This run uses the ASAP7 PDK with modified .lib files. The gates' delay, capacitance and power values were changed, so the results differ from those of the original ASAP7. The other PDK files (.lef, .gds, wire RC) are unchanged.

`config.mk`:
```
export PLATFORM = asap7
export DESIGN_NAME = tetromino_collision_checker_data
export DESIGN_NICKNAME = d
export VERILOG_FILES = /design/src/rtl/tetris_pkg.sv /design/src/rtl/tetromino_collision_checker_data.sv
export SDC_FILE = /design/constraint.sdc
export NUM_CORES = 1
export LEC_CHECK = 0
export ABC_CLOCK_PERIOD_IN_PS = 370
export BUFFER_PORTS_ARGS = -buffer_cell BUFx2_ASAP7_75t_R
export CORE_MARGIN = 1.5
export CORE_UTILIZATION = 40
export CORNER = TC
export CTS_CLUSTER_SIZE = 30
export DETAILED_ROUTE_END_ITERATION = 7
export GPL_ROUTABILITY_DRIVEN = 0
export GPL_TIMING_DRIVEN = 1
export HOLD_SLACK_MARGIN = 2.0
export SLEW_MARGIN = 5
export SYNTH_ARGS = -nofsm -noshare
export SYNTH_HDL_FRONTEND = slang
export SYNTH_SLANG_ARGS = --single-unit
export TC_NLDM_LIB_FILES = /design/modified/asap7sc7p5t_AO_RVT_TT_nldm_211120.lib /design/modified/asap7sc7p5t_INVBUF_RVT_TT_nldm_220122.lib /design/modified/asap7sc7p5t_OA_RVT_TT_nldm_211120.lib /design/modified/asap7sc7p5t_SIMPLE_RVT_TT_nldm_211120.lib /design/modified/asap7sc7p5t_SEQ_RVT_TT_nldm_220123.lib
export TNS_END_PERCENT = 5
```
`constraint.sdc`:
```
# times in ps, capacitances in fF
create_clock -name clk -period 370 [get_ports clk]
set_input_delay 18.5 -clock clk [delete_from_list [all_inputs] [get_ports clk]]
set_output_delay 18.5 -clock clk [all_outputs]
set_load 5 [all_outputs]
```
`src/rtl/tetris_pkg.sv`:
```
// tetris_pkg
//   Definitions shared by tetromino_drawer and tetromino_collision_checker:
//   default board size, piece ids, checker FSM states, and the 4x4 footprint
//   masks. Mask bit index = dy*4 + dx.
package tetris_pkg;

    localparam int unsigned BOARD_W_DEFAULT = 10;
    localparam int unsigned BOARD_H_DEFAULT = 20;

    typedef enum logic [2:0] {
        EMPTY = 3'd0,
        I     = 3'd1,
        O     = 3'd2,
        T     = 3'd3,
        S     = 3'd4,
        Z     = 3'd5,
        J     = 3'd6,
        L     = 3'd7
    } t_id_e;

    typedef enum logic [1:0] {
        ST_IDLE,
        ST_SCAN,
        ST_DRAIN,
        ST_DONE
    } chk_state_e;

    function automatic logic [15:0] shape_mask(input t_id_e id);
        logic [15:0] m;
        case (id)
            I:       m = 16'h000F;
            O:       m = 16'h0033;
            T:       m = 16'h0027;
            S:       m = 16'h0036;
            Z:       m = 16'h0063;
            J:       m = 16'h0071;
            L:       m = 16'h0074;
            default: m = '0;
        endcase
        return m;
    endfunction

endpackage

```
`src/rtl/tetromino_collision_checker_data.sv`:
```
// tetromino_collision_checker_data
//   Datapath for the collision check: latched position and mask, cell
//   counter k, off-board compare, read-pending flag and sticky collide flag.
//   Ports:
//     clk, reset       clock, asynchronous active-high reset
//     load_regs        latch in_x/in_y/mask, clear k and collide
//     incr_k           evaluate cell k this cycle and advance k
//     in_x, in_y, t_id candidate position and piece id
//     rd_id            board cell contents, one cycle after rd_en
//     k_eq_15          counter is on its last cell
//     rd_x, rd_y       board read address (zero when no read)
//     rd_en            board read strobe
//     collide          accumulated collision result
module tetromino_collision_checker_data
    import tetris_pkg::*;
#(
    parameter int unsigned BOARD_W = BOARD_W_DEFAULT,
    parameter int unsigned BOARD_H = BOARD_H_DEFAULT
) (
    input  logic       clk,
    input  logic       reset,
    input  logic       load_regs,
    input  logic       incr_k,
    input  logic [4:0] in_x,
    input  logic [4:0] in_y,
    input  logic [2:0] t_id,
    input  logic [2:0] rd_id,
    output logic       k_eq_15,
    output logic [4:0] rd_x,
    output logic [4:0] rd_y,
    output logic       rd_en,
    output logic       collide
);

    localparam logic [5:0] W6 = 6'(BOARD_W);
    localparam logic [5:0] H6 = 6'(BOARD_H);

    logic [4:0]  lat_x;
    logic [4:0]  lat_y;
    logic [15:0] mask;
    logic [3:0]  k;
    logic        pending;
    logic [5:0]  bx;
    logic [5:0]  by;
    logic        cell_on;
    logic        off_board;

    // 6-bit sums so a footprint hanging past column/row 31 cannot wrap back
    // onto the board.
    assign bx        = {1'b0, lat_x} + {4'b0, k[1:0]};
    assign by        = {1'b0, lat_y} + {4'b0, k[3:2]};
    assign cell_on   = mask[k];
    assign off_board = (bx >= W6) || (by >= H6);
    assign k_eq_15   = (k == 4'd15);

    assign rd_en = incr_k & cell_on & ~off_board;
    assign rd_x  = rd_en ? bx[4:0] : '0;
    assign rd_y  = rd_en ? by[4:0] : '0;

    always_ff @(posedge clk or posedge reset) begin
        if (reset) begin
            lat_x   <= '0;
            lat_y   <= '0;
            mask    <= '0;
            k       <= '0;
            pending <= 1'b0;
            collide <= 1'b0;
        end else begin
            pending <= rd_en;
            if (load_regs) begin
                lat_x   <= in_x;
                lat_y   <= in_y;
                mask    <= shape_mask(t_id_e'(t_id));
                k       <= '0;
                collide <= 1'b0;
            end else begin
                if (incr_k) begin
                    k <= k + 4'd1;
                end
                if ((incr_k && cell_on && off_board) ||
                    (pending && (rd_id != '0))) begin
                    collide <= 1'b1;
                end
            end
        end
    end

endmodule

```
`asap7_excerpts/config.mk`:
```
# Some lines of asap7/config.mk
# A value set with ?= is a default, which the design's own settings replace.
export DONT_USE_CELLS          = *x1p*_ASAP7* *xp*_ASAP7*
export DONT_USE_CELLS          += SDF* ICG*
export IO_PLACER_H             ?= M4
export IO_PLACER_V             ?= M5
export MIN_ROUTING_LAYER       ?= M2
export MIN_CLK_ROUTING_LAYER   ?= M4
export MAX_ROUTING_LAYER       ?= M7
```
`asap7_excerpts/tech.lef`:
```
# Some lines of asap7/lef/asap7_tech_1x_201209.lef
LAYER M1
  TYPE ROUTING ;
  DIRECTION VERTICAL ;
  PITCH 0.036 ;
  WIDTH 0.018 ;
END M1
LAYER M2
  TYPE ROUTING ;
  DIRECTION HORIZONTAL ;
  WIDTH 0.018 ;
  PITCH 0.045 0.036 ;
END M2
LAYER M3
  TYPE ROUTING ;
  DIRECTION VERTICAL ;
  PITCH 0.036 ;
  WIDTH 0.018 ;
END M3
LAYER M4
  TYPE ROUTING ;
  DIRECTION HORIZONTAL ;
  PITCH 0.048 ;
  WIDTH 0.024 ;
END M4
LAYER M5
  TYPE ROUTING ;
  DIRECTION VERTICAL ;
  PITCH 0.048 ;
  WIDTH 0.024 ;
END M5
LAYER M6
  TYPE ROUTING ;
  DIRECTION HORIZONTAL ;
  PITCH 0.064 ;
  WIDTH 0.032 ;
END M6
LAYER M7
  TYPE ROUTING ;
  DIRECTION VERTICAL ;
  PITCH 0.064 ;
  WIDTH 0.032 ;
  TYPE ROUTING ;
  DIRECTION VERTICAL ;
END M7
# Some lines of asap7/lef/asap7sc7p5t_28_R_1x_220121a.lef
SITE asap7sc7p5t
  CLASS CORE ;
  SIZE 0.054 BY 0.270 ;
END asap7sc7p5t
```
`asap7_excerpts/setRC.tcl`:
```
# Some lines of asap7/setRC.tcl
# kohm/um and fF/um, for estimates until the routed wires are extracted.
set_layer_rc -layer M2 -resistance 4.62311E-02 -capacitance 1.84542E-01
set_layer_rc -layer M3 -resistance 3.63251E-02 -capacitance 1.53955E-01
set_layer_rc -layer M4 -resistance 2.03083E-02 -capacitance 1.89434E-01
set_layer_rc -layer M5 -resistance 1.93005E-02 -capacitance 1.71593E-01
set_layer_rc -layer M6 -resistance 1.18619E-02 -capacitance 1.76146E-01
set_layer_rc -layer M7 -resistance 1.25311E-02 -capacitance 1.47030E-01
set_wire_rc -signal -resistance 3.23151E-02 -capacitance 1.73323E-01
set_wire_rc -clock -resistance 5.13971E-02 -capacitance 1.44549E-01
```
`asap7_excerpts/modified/cells.lib`:
```
/* modified .lib: these are not the original PDK's values */
/* Excerpt of the modified library that the flow read. Cells: for some kinds of gate, the type with
   the most total area after synthesis of the first run. Some cells of the worst setup path after
   synthesis of the first run are included. Delay tables are given for some arcs of that path, cut
   to the rows and columns near its slews and loads. Where several tables fit an arc's edges, the
   slowest sets its delay; tables that set no delay on this path are left out. Further tables are
   examples, with their first few index points only. All files have the units and conditions of the
   first. Everything else is left out. */
/* /design/modified/asap7sc7p5t_AO_RVT_TT_nldm_211120.lib (modified) */
library (asap7sc7p5t_AO_RVT_TT_nldm_211120) {
  delay_model : table_lookup;
  capacitive_load_unit (1,ff);
  leakage_power_unit : "1pW";
  time_unit : "1ps";
  voltage_unit : "1V";
  input_threshold_pct_fall : 50;
  input_threshold_pct_rise : 50;
  nom_voltage : 0.7;
  output_threshold_pct_fall : 50;
  output_threshold_pct_rise : 50;
  slew_lower_threshold_pct_fall : 10;
  slew_lower_threshold_pct_rise : 10;
  slew_upper_threshold_pct_fall : 90;
  slew_upper_threshold_pct_rise : 90;
  lu_table_template (delay_template_7x7_x1) {
    variable_1 : input_net_transition;
    variable_2 : total_output_net_capacitance;
  }
  cell (AO21x1_ASAP7_75t_R) {
    area : 0.08748;
    leakage_power () {
      value : 192.919;
    }
    pin (Y) {
      direction : output;
      function : "(A1 * A2) + (B)";
    }
    pin (A1) {
      direction : input;
      capacitance : 0.722832;
    }
    pin (A2) {
      direction : input;
      capacitance : 0.741026;
    }
    pin (B) {
      direction : input;
      capacitance : 0.741958;
    }
  }
  cell (AOI21x1_ASAP7_75t_R) {
    area : 0.11664;
    pin (Y) {
      direction : output;
      function : "(!A1 * !B) + (!A2 * !B)";
      timing () {
        related_pin : "B";
        timing_sense : negative_unate;
        timing_type : combinational;
        when : "(A1 * !A2)";
        cell_fall (delay_template_7x7_x1) {
          index_1 ("10, 20");
          index_2 ("0.72, 1.44, 2.88");
          values ( \
            "6.58155, 8.06653, 11.0121", \
            "8.55317, 10.5228, 13.6796" \
          );
        }
      }
    }
    pin (A1) {
      direction : input;
      capacitance : 1.44628;
    }
    pin (A2) {
      direction : input;
      capacitance : 1.25228;
    }
    pin (B) {
      direction : input;
      capacitance : 1.47468;
    }
  }
}
/* /design/modified/asap7sc7p5t_INVBUF_RVT_TT_nldm_220122.lib (modified) */
library (asap7sc7p5t_INVBUF_RVT_TT_nldm_211120) {
  lu_table_template (delay_template_7x7_x1) {
    variable_1 : input_net_transition;
    variable_2 : total_output_net_capacitance;
  }
  cell (BUFx2_ASAP7_75t_R) {
    area : 0.0729;
    leakage_power () {
      value : 268.759;
    }
    pin (Y) {
      direction : output;
      function : "A";
      timing () {
        related_pin : "A";
        timing_sense : positive_unate;
        timing_type : combinational;
        cell_rise (delay_template_7x7_x1) {
          index_1 ("5, 10, 20");
          index_2 ("1.44, 2.88");
          values ( \
            "15.768, 18.8551", \
            "17.4231, 20.4454", \
            "20.4311, 23.4738" \
          );
        }
      }
    }
    pin (A) {
      direction : input;
      capacitance : 0.614421;
    }
  }
  cell (INVx1_ASAP7_75t_R) {
    area : 0.04374;
    leakage_power () {
      value : 75.2034;
    }
    pin (Y) {
      direction : output;
      function : "!A";
      timing () {
        related_pin : "A";
        timing_sense : negative_unate;
        timing_type : combinational;
        cell_rise (delay_template_7x7_x1) {
          index_1 ("20, 40, 80");
          index_2 ("1.44, 2.88, 5.76");
          values ( \
            "12.0622, 16.72, 25.6414", \
            "16.3519, 22.3065, 31.5699", \
            "22.2174, 30.6052, 42.9125" \
          );
        }
      }
    }
    pin (A) {
      direction : input;
      capacitance : 0.750113;
    }
  }
}
/* /design/modified/asap7sc7p5t_OA_RVT_TT_nldm_211120.lib (modified) */
library (asap7sc7p5t_OA_RVT_TT_nldm_211120) {
  lu_table_template (delay_template_7x7_x1) {
    variable_1 : input_net_transition;
    variable_2 : total_output_net_capacitance;
  }
  power_lut_template (power_template_7x7_x1) {
    variable_1 : input_transition_time;
    variable_2 : total_output_net_capacitance;
  }
  cell (OA21x2_ASAP7_75t_R) {
    area : 0.10206;
    leakage_power () {
      value : 272.068;
    }
    pin (Y) {
      direction : output;
      function : "(A1 * B) + (A2 * B)";
      timing () {
        related_pin : "A1";
        timing_sense : positive_unate;
        timing_type : combinational;
        cell_rise (delay_template_7x7_x1) {
          index_1 ("40, 80");
          index_2 ("1.44, 2.88");
          values ( \
            "29.5355, 33.0114", \
            "36.7463, 40.3157" \
          );
        }
      }
      internal_power () {
        related_pin : "B";
        when : "(!A1 * A2)";
        rise_power (power_template_7x7_x1) {
          index_1 ("5, 10, 20");
          index_2 ("1.44, 2.88");
          values ( \
            "0.166483, 0.174528", \
            "0.162934, 0.170736", \
            "0.158923, 0.162535" \
          );
        }
      }
    }
    pin (A1) {
      direction : input;
      capacitance : 0.515856;
    }
    pin (A2) {
      direction : input;
      capacitance : 0.543949;
    }
    pin (B) {
      direction : input;
      capacitance : 0.532568;
    }
  }
}
/* /design/modified/asap7sc7p5t_SIMPLE_RVT_TT_nldm_211120.lib (modified) */
library (asap7sc7p5t_SIMPLE_RVT_TT_nldm_211120) {
  lu_table_template (delay_template_7x7_x1) {
    variable_1 : input_net_transition;
    variable_2 : total_output_net_capacitance;
  }
  power_lut_template (power_template_7x7_x1) {
    variable_1 : input_transition_time;
    variable_2 : total_output_net_capacitance;
  }
  cell (AND2x2_ASAP7_75t_R) {
    area : 0.08748;
    leakage_power () {
      value : 188.73;
    }
    pin (Y) {
      direction : output;
      function : "(A * B)";
    }
    pin (A) {
      direction : input;
      capacitance : 0.526825;
    }
    pin (B) {
      direction : input;
      capacitance : 0.573691;
    }
  }
  cell (AND5x1_ASAP7_75t_R) {
    area : 0.11664;
    pin (Y) {
      direction : output;
      function : "(A * B * C * D * E)";
      timing () {
        related_pin : "C";
        timing_sense : positive_unate;
        timing_type : combinational;
        cell_rise (delay_template_7x7_x1) {
          index_1 ("40, 80, 160");
          index_2 ("5.76, 11.52");
          values ( \
            "59.127, 80.329", \
            "64.7486, 86.1061", \
            "72.9097, 94.4649" \
          );
        }
      }
    }
    pin (A) {
      direction : input;
      capacitance : 0.561845;
    }
    pin (B) {
      direction : input;
      capacitance : 0.509752;
    }
    pin (C) {
      direction : input;
      capacitance : 0.50874;
    }
    pin (D) {
      direction : input;
      capacitance : 0.510309;
    }
    pin (E) {
      direction : input;
      capacitance : 0.550476;
    }
  }
  cell (FAx1_ASAP7_75t_R) {
    area : 0.20412;
    leakage_power () {
      value : 258.871;
    }
    pin (CON) {
      direction : output;
      function : "(!A * !B) + (!A * !CI) + (!B * !CI)";
      timing () {
        related_pin : "B";
        timing_sense : negative_unate;
        timing_type : combinational;
        when : "(A * !CI)";
        cell_fall (delay_template_7x7_x1) {
          index_1 ("20, 40, 80");
          index_2 ("2.88, 5.76, 11.52");
          values ( \
            "30.2098, 45.2509, 75.153", \
            "36.0654, 51.2373, 81.0628", \
            "47.0478, 63.6327, 93.5717" \
          );
        }
      }
    }
    pin (SN) {
      direction : output;
      function : "(A * B * !CI) + (A * !B * CI) + (!A * B * CI) + (!A * !B * !CI)";
    }
    pin (A) {
      direction : input;
      capacitance : 1.90004;
    }
    pin (B) {
      direction : input;
      capacitance : 2.07658;
    }
    pin (CI) {
      direction : input;
      capacitance : 1.55424;
    }
  }
  cell (NAND2x1_ASAP7_75t_R) {
    area : 0.08748;
    leakage_power () {
      value : 93.9726;
    }
    pin (Y) {
      direction : output;
      function : "(!A) + (!B)";
      timing () {
        related_pin : "A";
        timing_sense : negative_unate;
        timing_type : combinational;
        cell_rise (delay_template_7x7_x1) {
          index_1 ("5, 10, 20");
          index_2 ("0.72, 1.44, 2.88");
          values ( \
            "7.36774, 9.47232, 13.5772", \
            "8.58567, 10.7593, 14.8505", \
            "11.183, 13.3157, 17.4576" \
          );
        }
      }
      internal_power () {
        related_pin : "B";
        rise_power (power_template_7x7_x1) {
          index_1 ("5, 10");
          index_2 ("0.72, 1.44, 2.88");
          values ( \
            "0.155116, 0.161286, 0.166284", \
            "0.149014, 0.153848, 0.15944" \
          );
        }
      }
    }
    pin (A) {
      direction : input;
      capacitance : 0.861459;
    }
    pin (B) {
      direction : input;
      capacitance : 0.861588;
    }
  }
  cell (NOR3x1_ASAP7_75t_R) {
    area : 0.16038;
    leakage_power () {
      value : 129.287;
    }
    pin (Y) {
      direction : output;
      function : "(!A * !B * !C)";
      timing () {
        related_pin : "C";
        timing_sense : negative_unate;
        timing_type : combinational;
        cell_rise (delay_template_7x7_x1) {
          index_1 ("10, 20, 40");
          index_2 ("5.76, 11.52");
          values ( \
            "26.4618, 44.3835", \
            "28.4105, 46.3348", \
            "31.7596, 49.6657" \
          );
        }
      }
    }
    pin (A) {
      direction : input;
      capacitance : 1.57901;
    }
    pin (B) {
      direction : input;
      capacitance : 1.53385;
    }
    pin (C) {
      direction : input;
      capacitance : 1.48224;
    }
  }
  cell (OR3x1_ASAP7_75t_R) {
    area : 0.08748;
    leakage_power () {
      value : 104.714;
    }
    pin (Y) {
      direction : output;
      function : "(A) + (B) + (C)";
      timing () {
        related_pin : "A";
        timing_sense : positive_unate;
        timing_type : combinational;
        cell_rise (delay_template_7x7_x1) {
          index_1 ("5, 10, 20");
          index_2 ("0.72, 1.44");
          values ( \
            "9.0472, 11.1282", \
            "10.1867, 12.2637", \
            "12.1417, 14.2238" \
          );
        }
      }
    }
    pin (A) {
      direction : input;
      capacitance : 0.603339;
    }
    pin (B) {
      direction : input;
      capacitance : 0.564123;
    }
    pin (C) {
      direction : input;
      capacitance : 0.564415;
    }
  }
  cell (TIEHIx1_ASAP7_75t_R) {
    area : 0.04374;
    leakage_power () {
      value : 1.66598;
    }
    pin (H) {
      direction : output;
      function : "1";
    }
  }
  cell (XOR2x2_ASAP7_75t_R) {
    area : 0.16038;
    leakage_power () {
      value : 227.33;
    }
    pin (Y) {
      direction : output;
      function : "(A * !B) + (!A * B)";
      timing () {
        related_pin : "A";
        timing_sense : positive_unate;
        timing_type : combinational;
        when : "!B";
        cell_rise (delay_template_7x7_x1) {
          index_1 ("5, 10, 20");
          index_2 ("1.44, 2.88, 5.76");
          values ( \
            "20.1577, 23.5763, 29.4353", \
            "21.2133, 24.6296, 30.4885", \
            "23.1706, 26.571, 32.4094" \
          );
        }
      }
    }
    pin (A) {
      direction : input;
      capacitance : 0.84717;
    }
    pin (B) {
      direction : input;
      capacitance : 0.894269;
    }
  }
}
/* /design/modified/asap7sc7p5t_SEQ_RVT_TT_nldm_220123.lib (modified) */
library (asap7sc7p5t_SEQ_RVT_TT_nldm_220123) {
  lu_table_template (delay_template_7x7) {
    variable_1 : input_net_transition;
    variable_2 : total_output_net_capacitance;
  }
  power_lut_template (passive_power_template_7x1) {
    variable_1 : input_transition_time;
  }
  cell (DFFASRHQNx1_ASAP7_75t_R) {
    area : 0.37908;
    leakage_power () {
      value : 571.339;
    }
    pin (QN) {
      direction : output;
      function : "IQN";
      timing () {
        related_pin : "CLK";
        timing_sense : non_unate;
        timing_type : rising_edge;
        cell_fall (delay_template_7x7) {
          index_1 ("5, 10, 20");
          index_2 ("2.88, 5.76, 11.52");
          values ( \
            "66.5439, 79.8388, 101.237", \
            "68.2559, 81.5508, 102.954", \
            "71.5831, 84.8803, 106.285" \
          );
        }
      }
    }
    pin (CLK) {
      direction : input;
      capacitance : 0.578624;
      internal_power () {
        when : "(!D * !RESETN * !SETN * !QN)";
        rise_power (passive_power_template_7x1) {
          index_1 ("5, 10");
          values ( \
            "0.315077, 0.311647" \
          );
        }
      }
    }
    pin (D) {
      direction : input;
      capacitance : 0.702099;
    }
    pin (RESETN) {
      direction : input;
      capacitance : 0.924737;
    }
    pin (SETN) {
      direction : input;
      capacitance : 1.34931;
    }
    ff (IQN,IQNN) {
      clear : "!SETN";
      clocked_on : "CLK";
      next_state : "!D";
      preset : "!RESETN";
    }
  }
}
```
# results with the modified .lib
Cells and area after synthesis of the first run, for the excerpt's cell types

Instances and area:

| cell             | count | area of all instances (sq um) |
|---|---|---|
| DFFASRHQNx1      | 23    | 8.719 |
| OA21x2           | 14    | 1.429 |
| NAND2x1          | 14    | 1.225 |
| INVx1            | 18    | 0.787 |
| AND2x2           | 8     | 0.700 |
| AO21x1           | 8     | 0.700 |
| XOR2x2           | 4     | 0.642 |
| OR3x1            | 7     | 0.612 |
| FAx1             | 2     | 0.408 |
| BUFx2            | 5     | 0.364 |
| AOI21x1          | 3     | 0.350 |
| NOR3x1           | 2     | 0.321 |
| AND5x1           | 1     | 0.117 |
| TIEHIx1          | 1     | 0.044 |
| other types (17) | 37    | 4.709 |
| total            | 147   | 21.126 |

Slew, load and delay along the worst setup path after synthesis of the first run

No wires, ideal clock.

Path kind: register to output
Launch clock arrival: 0.0 ps

Arc by arc:

| cell        | pins      | edge in and out | input slew (ps) | output load (fF) | arc delay (ps) |
|---|---|---|---|---|---|
| DFFASRHQNx1 | CLK -> QN | rise -> fall    | 0.0             | 4.79             | 73.6 |
| INVx1       | A -> Y    | fall -> rise    | 49.8            | 3.21             | 25.5 |
| FAx1        | B -> CON  | rise -> fall    | 30.9            | 3.62             | 37.3 |
| FAx1        | CON -> SN | fall -> rise    | 53.4            | 1.98             | 31.1 |
| OA21x2      | A1 -> Y   | rise -> rise    | 61.1            | 1.47             | 33.4 |
| AOI21x1     | B -> Y    | rise -> fall    | 13.2            | 2.47             | 11.0 |
| NOR3x1      | C -> Y    | fall -> rise    | 23.8            | 6.87             | 32.5 |
| AND5x1      | C -> Y    | rise -> rise    | 52.5            | 5.00             | 58.1 |

Data arrival time: 302.6 ps
Data required time: 351.5 ps
Path slack: 48.9 ps

# results with the modified .lib
==> results of run 1 <==
==> flip-flops by register name, summed over array words and instances (netlist names) <==
signal / cells
collide: 1
mask: 7
lat_y: 5
lat_x: 5
k: 4
pending: 1
==> layer usage <==
layer  wire (µm)  share of wire [%]  GRT usage [%]
M6             0                  0              0
M4            32                7.9           1.64
M3           199                 49           9.45
M7             0                  0              0
M5            12                3.0           1.50
M2           162                 40           10.7
==> timing repair <==
item / CTS / global route
hold buffers: 26 / 1
endpoints found under the hold margin: 14 / 1
pin swaps: 1 / 1
setup buffers: 3 / 1
endpoints found under the setup margin: 10 / 10
resized for setup: 1 / 0
==> metrics by stage <==
stage / util, % / total power, W / setup TNS (ps) / instance area [µm²]
final: 55.4 / 0.000180 / 0 / 28.1
after global routing: 55.4 / 0.000186 / -0.964 / 28.1
after CTS: 55.1 / 0.000179 / 0 / 28.0
after detailed placement: 50.0 / 0.000135 / 0 / 25.4
after global placement: 50.0 / 0.000134 / 0 / 25.4
after floorplan: - / 0.000127 / 0 / 22.1
==> power by group <==
group,internal [W],switching [W],total (W)
Sequential,0.0000753,0.00000597,0.0000812
Combinational,0.0000292,0.0000313,0.0000605
Clock,0.0000118,0.0000262,0.0000380
Total,0.000116,0.0000634,0.000180
==> final cells by class <==
cell class | count | area share, %
Multi-Input combinational cell | 96 | 38.8
Sequential cell | 23 | 31.0
Timing Repair Buffer | 65 | 17.2
Tap cell | 52 | 5.39
Tie cell | 24 | 3.73
Inverter | 18 | 2.80
Clock buffer | 4 | 1.04
==> worst register-to-register path, stage delays in order (launching register included) <==
cell         delay (ps)
DFFASRHQNx1          68
INVx1                18
FAx1                 55
BUFx3                23
OA21x2               24
AOI21x1              20
OA31x2               30
AO32x1               19
==> layout by cell type (no fill, tap or decap), types with 3 or more instances in the layout <==
master / instances
AND2x2: 8
AND3x1: 5
AND4x2: 6
AO21x1: 8
AOI21x1: 3
BUFx2: 62
BUFx3: 7
DFFASRHQNx1: 23
INVx1: 18
NAND2x1: 14
OA211x2: 3
OA21x2: 14
OAI21x1: 3
OR3x1: 7
OR4x1: 3
TIEHIx1: 23
XNOR2x2: 3
XOR2x2: 4
==> worst max path at each step <==
stage               startpoint  endpoint  slack (ps)
CTS                       k[1]   rd_x[3]           8
finish                    k[1]   rd_y[4]          11
floorplan                 k[1]   rd_y[4]          49
global placement      lat_x[0]   rd_y[4]          53
detailed placement    lat_x[0]   rd_y[4]          44
global route              k[1]   rd_y[4]          -1
==> kinds of logic (layout without fill, tap and decap cells) <==
kind of cell             Yosys count  after routing  share of synthesized area [%]
other                              2             24                          0.414
XOR/XNOR                           7              7                           5.31
AO/OA/AOI/OAI                     35             35                           18.3
flip-flops                        23             23                           41.3
adder cells (fa/ha/maj)            3              3                           2.55
buffers and inverters             26             87                           7.25
AND/OR/NAND/NOR                   51             51                           24.9
==> flow_metrics.tcl, run 1 <==
set metrics [dict create \
    status "finished clean" \
    crit_required_ps 352 \
    crit_chain "INVx1, FAx1, BUFx3, OA21x2, AOI21x1, NOR3x2, AND5x1, BUFx2" \
    core_area_um2 50.8 \
    clock_skew_ps 4.92 \
    numCtsBuffers 3 \
    grtUsageTotal_pct 4.80 \
    ir_drop_uv 2260 \
    syn_inst 147 \
    clock.fmax_mhz 2780 \
    fillCellCount 298 \
    yosysSeqAreaShare_pct 41.3 \
    worst_slew_margin_rel_pct 42.3 \
    areaGrowthSynthToFinish_pct 33.1 \
    cts.sinks 23 \
    synth_seq_cells 23 \
    port-buffer-count 31 \
    hold_viol_final 0 \
    path_max_fanout 10 \
    syn_area_um2 21.1 \
    rows 26 \
    grt.overflow.total 0 \
    r2r_slack_ps 98 \
    die_w_um 10.3 \
    n_antenna_cell 0 \
    cpPeakStageDelay_ps 69 \
    synth_top_area_cell "DFFASRHQNx1" \
    end_kind "output port" \
    grt_pass1_wl_um 684 \
    drtIter0Drc 9 \
    routed_wl_um 406 \
    multiInputGateArea_um2 10.9 \
    place_hpwl_um 315 \
    cts_buffer_depth 2 \
    setup_violations 0 \
    dp.cells 247 \
    max_cap_violations 0 \
    synth_top_area_share_pct 41.3 \
    clk_pin_slew_ps 43 \
    detail-route-antenna-nets 0 \
    initial_core_util_pct 41.6 \
    slew_violations 0 \
    worstSkewPairLatency_ps 48 \
    root_buffer "BUFx2" \
    hold_depth 3 \
    final-seq-area_um2 8.72 \
    final_cells 282 \
    synth_common_cells "DFFASRHQNx1 (23), INVx1 (18), NAND2x1 (14), OA21x2 (14)" \
    hp-class "in -> reg" \
    htree_levels 1 \
    grt_pass1_vias 1567 \
    whs_ps 5.45 \
    die_h_um 10.3 \
    tightest_slew_ps 185 \
    crit_path_top_delay_cell "DFFASRHQNx1" \
    num_vias 1603 \
    setup_ws_ps 10.6 \
    drc_errors 0 \
    async_flop_share_pct 100 \
    critPathBufInv 3 \
    die-area_um2 105 \
    grt_max_degree 24 \
    reg2reg_from "k[1]" \
    drtPass1Iterations 4 \
    period_minus_slack_ps 359 \
    wire_per_inst_um 1.44 \
    ys.flop_type "DFFASRHQNx1" \
    synth_most_common_cell "DFFASRHQNx1" \
    power.density_nw_per_um2 6390 \
    fin_crit_sh_pct 97.1 \
    layout-drive-gt1-share_pct 49.6 \
    synth.avg_cell_area_um2 0.144 \
    layout.nets 253 \
    cts_tree "done" \
    vias_per_cell 5.68 \
    worstHoldEndpoint "mask[5]" \
    timing.rr.end "collide" \
    hold_start "load_regs" \
    p_leak_nw 31.8 \
    cpLargestDelayFamily "buffers and inverters" \
    ys_top_cells_by_area "DFFASRHQNx1 (41%), OA21x2 (6.8%), NAND2x1 (5.8%)" \
    place_ws_ps 44.0 \
    cp_num_cells 8 \
    crit_type "reg -> out" \
    rsz0062_at_grt "true" \
    worstPathArrival_ps 341 \
    yosysWarnings 1 \
    start_kind "flop" \
    yosysUniqueCellTypes 31 \
    ios 33 \
    worst_r2r_path_depth 7 \
]
No activity file was read; power rests on OpenSTA's default activity.
==> run 2: changes to the inputs <==
--- a/config.mk
+++ b/config.mk
@@ -5,8 +5,9 @@
 export SDC_FILE = /design/constraint.sdc
 export NUM_CORES = 1
 export LEC_CHECK = 0
-export ABC_CLOCK_PERIOD_IN_PS = 370
+export ABC_CLOCK_PERIOD_IN_PS = 346
 export BUFFER_PORTS_ARGS = -buffer_cell BUFx2_ASAP7_75t_R
+export CAP_MARGIN = 20
 export CORE_MARGIN = 1.5
 export CORE_UTILIZATION = 40
 export CORNER = TC
@@ -15,6 +16,7 @@
 export GPL_ROUTABILITY_DRIVEN = 0
 export GPL_TIMING_DRIVEN = 1
 export HOLD_SLACK_MARGIN = 2.0
+export REMOVE_ABC_BUFFERS = 1
 export SLEW_MARGIN = 5
 export SYNTH_ARGS = -nofsm -noshare
 export SYNTH_HDL_FRONTEND = slang
==> constraint.sdc (replaced) <==
# times in ps, capacitances in fF
create_clock -name clk -period 346 [get_ports clk]
set_input_delay 17.3 -clock clk [delete_from_list [all_inputs] [get_ports clk]]
set_output_delay 17.3 -clock clk [all_outputs]
set_load 5 [all_outputs]
# results with the modified .lib
==> flow_metrics.tcl, run 2 (synthesized netlist as in run 1, its figures left out) <==
set metrics [dict create \
    path_max_fanout 5 \
    timing.rr.end "collide" \
    worstPathArrival_ps 336 \
    layout.nets 262 \
    largest_reg_flops 7 \
    place_hpwl_um 312 \
    slew_violations 0 \
    largest_registers "mask (7), lat_x (5), lat_y (5)" \
    end_kind "output port" \
    whs_ps 4.46 \
    numCtsBuffers 3 \
    clock_skew_ps 5.52 \
    mostFrequentLayoutCells "BUFx2 (54), DFFASRHQNx1 (23), TIEHIx1 (23), INVx1 (18)" \
    grt_pass1_vias 1602 \
    setup_ws_ps -7.61 \
    die_w_um 10.3 \
    worst_slew_margin_rel_pct 40.8 \
    reg2reg_from "k[1]" \
    dp.cells 248 \
    fin_crit_sh_pct 102 \
    grtUsageTotal_pct 5.02 \
    fillCellCount 276 \
    n_antenna_cell 0 \
    cts_tree "done" \
    wire_per_inst_um 1.44 \
    start_kind "flop" \
    ios 33 \
    drtIter0Drc 41 \
    cts.sinks 23 \
    wl_m3_um 210 \
    clk_pin_slew_ps 42 \
    power.density_nw_per_um2 6670 \
    root_buffer "BUFx2" \
    setup_violations 8 \
    wl_m4_um 27 \
    crit_required_ps 329 \
    grt_max_degree 24 \
    final_common_cell "BUFx2" \
    initial_core_util_pct 41.6 \
    die-area_um2 105 \
    worstHoldEndpoint "mask[2]" \
    drc_errors 0 \
    areaGrowthSynthToFinish_pct 39.5 \
    final_cells 291 \
    hold_viol_final 0 \
    period_minus_slack_ps 354 \
    rsz0062_at_grt "true" \
    vias_per_cell 5.54 \
    clock.fmax_mhz 2830 \
    detail-route-antenna-nets 0 \
    hp-class "in -> reg" \
    crit_type "reg -> out" \
    tightest_slew_ps 189 \
    worst_r2r_path_depth 8 \
    regMostFlops "mask" \
    status "finished with violations" \
    multiInputGateArea_um2 11.1 \
    htree_levels 1 \
    grt.overflow.total 0 \
    port-buffer-count 31 \
    p_leak_nw 37.7 \
    cts_buffer_depth 2 \
    worstSkewPairLatency_ps 49 \
    final-seq-area_um2 8.72 \
    max_cap_violations 0 \
    violations "setup timing" \
    drtPass1Iterations 2 \
    hold_start "t_id[0]" \
    num_vias 1612 \
    ir_drop_uv 1580 \
    layout-drive-gt1-share_pct 51.0 \
    die_h_um 10.3 \
    grt_pass1_wl_um 722 \
    wl_m2_um 165 \
    rows 26 \
    routed_wl_um 419 \
    core_area_um2 50.8 \
    hold_depth 4 \
    r2r_slack_ps 52 \
]
## run 2: changes by cell type in the layout (fill, tap and decap cells not counted)
cell    change
BUFx6f      +6
INVx2       +1
BUFx2       -8
BUFx4f      +2
NOR3x1      +1
BUFx3       +7
## run 2: critical path, cell delays in order (launching register included)
cell and delay, ps:
DFFASRHQNx1 70, NOR2x1 17, FAx1 52, BUFx3 24
OA21x2 24, AOI21x1 25, NOR3x1 26, AND3x1 24
BUFx3 23
## run 2: per-stage QoR
step	power [W]	setup WS, ps	utilization [%]	area [µm²]	TNS [ps]
floorplan	0.000132	26.1	-	21.3	0
global placement	0.000144	29.7	50.1	25.5	0
detailed placement	0.000144	21.4	50.1	25.5	0
CTS	0.000197	-5.96	57.5	29.2	-24.6
global route	0.000203	-19.9	58.0	29.5	-159
finish	0.000196	-7.61	58.0	29.5	-32.7
## run 2: area by class of cell
| type | count | area share, % |
|---|---|---|
| clock buffer | 3 | 0.742 |
| clock inverter | 1 | 0.198 |
| inverter | 18 | 2.67 |
| multi-input combinational | 97 | 37.6 |
| sequential | 23 | 29.6 |
| tap | 52 | 5.14 |
| tie | 24 | 3.56 |
| timing repair buffer | 73 | 20.5 |
## run 2: how the worst max path moves through the flow
stage / slack [ps] / start / cells after the start / to
global route: -20 / lat_x[0] / 8 / rd_en
floorplan: 26 / k[1] / 6 / rd_y[4]
global placement: 30 / lat_x[0] / 7 / rd_y[4]
detailed placement: 21 / lat_x[0] / 7 / rd_y[4]
finish: -8 / lat_x[0] / 8 / rd_en
CTS: -6 / k[1] / 8 / rd_en
## run 2: power by group
group,switching (W),leakage [nW],internal (W)
clock network,0.0000291,0.478,0.0000105
registers,0.00000631,7.95,0.0000805
logic,0.0000354,29.2,0.0000347
total,0.0000708,37.7,0.000126
## run 2: per-layer routing
metal / part of all wire (%) / vias to the layer above / global-route usage (%)
M7: 0 / - / 0
M6: 0 / 0 / 0
M3: 50 / 80 / 10.2
M1: - / 656 / -
M4: 6.4 / 17 / 1.08
M5: 3.3 / 0 / 1.96
M2: 39 / 859 / 11.0
## run 2: timing repair
action,CTS,global route
pin swaps,2,3
gates resized for setup,21,4
endpoints found under the hold margin,14,1
setup buffers,7,1
hold buffers,29,1
gates cloned,1,0
endpoints found under the setup margin,10,10
==> run 3: changes to the inputs <==
--- a/config.mk
+++ b/config.mk
@@ -16,6 +16,7 @@
 export GPL_ROUTABILITY_DRIVEN = 0
 export GPL_TIMING_DRIVEN = 1
 export HOLD_SLACK_MARGIN = 2.0
+export PLACE_DENSITY = 0.63
 export REMOVE_ABC_BUFFERS = 1
 export SLEW_MARGIN = 5
 export SYNTH_ARGS = -nofsm -noshare
# results with the modified .lib
==> flow_metrics.tcl, run 3 (synthesized netlist as in run 1, its figures left out) <==
set metrics [dict create \
    wl_m4_um 27 \
    die_w_um 10.3 \
    grtUsageTotal_pct 5.31 \
    violations "setup timing" \
    clock_skew_ps 4.92 \
    die_h_um 10.3 \
    root_buffer "BUFx2" \
    areaGrowthSynthToFinish_pct 38.4 \
    final_util_pct 57.6 \
    largest_registers "mask (7), lat_x (5), lat_y (5)" \
    p_total_w 0.000196 \
    end_kind "output port" \
    crit_path_top_delay_cell "DFFASRHQNx1" \
    p_leak_nw 37.4 \
    final_cells 287 \
    layout.nets 258 \
    start_kind "flop" \
    numCtsBuffers 3 \
    cts.sinks 23 \
    crit_chain "NOR2x1, FAx1, BUFx3, OA21x2, AOI21x1, NOR3x1, AND4x2, BUFx6f" \
    cpPeakStageDelay_ps 71 \
    grt_max_degree 24 \
    period_minus_slack_ps 352 \
    cts_buffer_depth 2 \
    worst_slew_margin_rel_pct 41.0 \
    crit_required_ps 329 \
    cpLargestDelayFamily "flip-flops" \
    num_vias 1628 \
    tightest_slew_ps 189 \
    dp.cells 248 \
    grt_pass1_vias 1671 \
    worstPathArrival_ps 335 \
    max_cap_violations 0 \
    final_common_cell "BUFx2" \
    setup_ws_ps -5.84 \
    rsz0062_at_grt "true" \
    wire_per_inst_um 1.53 \
    whs_ps 4.47 \
    wl_m3_um 238 \
    drtIter0Drc 20 \
    rows 26 \
    drc_errors 0 \
    crit_type "reg -> out" \
    power.density_nw_per_um2 6710 \
    fin_crit_sh_pct 102 \
    wl_m2_um 157 \
    detail-route-antenna-nets 0 \
    regMostFlops "mask" \
    grt.overflow.total 0 \
    setup_violations 9 \
    routed_wl_um 438 \
    place_hpwl_um 327 \
    status "finished with violations" \
    drtPass1Iterations 2 \
    ir_drop_uv 1630 \
    clk_pin_slew_ps 43 \
    clock.fmax_mhz 2840 \
    critPathBufInv 2 \
    layout-drive-gt1-share_pct 50.2 \
    postLayoutCellArea_um2 29.2 \
    top_layer "M5" \
    htree_levels 1 \
    ios 33 \
    grt_pass1_wl_um 762 \
    hp-class "in -> reg" \
    path_max_fanout 5 \
    die-area_um2 105 \
    initial_core_util_pct 41.6 \
    core_area_um2 50.8 \
    largest_reg_flops 7 \
    placed_area_um2 25.5 \
    port-buffer-count 31 \
    hold_viol_final 0 \
    slew_violations 0 \
    cts_tree "done" \
    n_antenna_cell 0 \
    mostFrequentLayoutCells "BUFx2 (52), DFFASRHQNx1 (23), TIEHIx1 (23), INVx1 (18)" \
    vias_per_cell 5.67 \
    worstSkewPairLatency_ps 48 \
]
==> run 3: metrics by stage <==
stage               setup slack, ps  TNS, ps
global placement               30.4        0
finish                        -5.84    -45.5
global route                  -22.4     -207
floorplan                      26.1        0
CTS                           -5.59    -40.8
detailed placement             21.2        0
==> run 3: repair_timing <==
action,4_1_cts,5_1_grt
hold endpoints to repair,14,1
cloned,1,0
endpoints found under the setup margin,10,10
hold buffers,26,1
pin swaps,8,1
resized for setup,24,3
setup buffers,7,0
==> run 3: worst register-to-register path, stage by stage, from the launching register on <==
cell         delay [ps]
DFFASRHQNx1          71
NOR2x1               16
FAx1                 57
BUFx3                23
OA21x2               24
AOI21x1              25
BUFx3                25
OA31x2               23
AO32x1               20
==> run 3: final cells by class <==
type / instances / area, µm²
flip-flops and latches: 23 / 8.72
tie cells: 24 / 1.05
inverters: 18 / 0.787
repair buffers: 69 / 5.80
fillers: 305 / 21.5
multi-input cells: 97 / 11.1
clock buffers: 4 / 0.292
well taps: 52 / 1.52
==> run 3: final timing paths <==
path                       cells past startpoint      start  slack [ps]  endpoint
hold reg to reg                                1    mask[0]          53   mask[0]
setup / recovery                               8   lat_x[0]          -6   rd_x[1]
setup reg to reg                               8   lat_x[0]          52   collide
hold / removal                                 3  load_regs           4   mask[5]
max in group asynchronous                      2      reset         303   mask[5]
min in group asynchronous                      2      reset           7  lat_x[4]
==> run 3: layer usage <==
metal	vias to the layer above	global-route usage, %
M6	0	0
M7	-	0
M3	69	11.6
M1	647	-
M2	895	10.5
M4	17	1.71
M5	0	1.73
==> run 3: power breakdown <==
| group | total, W | internal, W | switching [W] |
|---|---|---|---|
| Sequential | 0.0000869 | 0.0000805 | 0.00000644 |
| Clock | 0.0000408 | 0.0000126 | 0.0000282 |
| Combinational | 0.0000685 | 0.0000334 | 0.0000351 |
| Total | 0.000196 | 0.000126 | 0.0000697 |
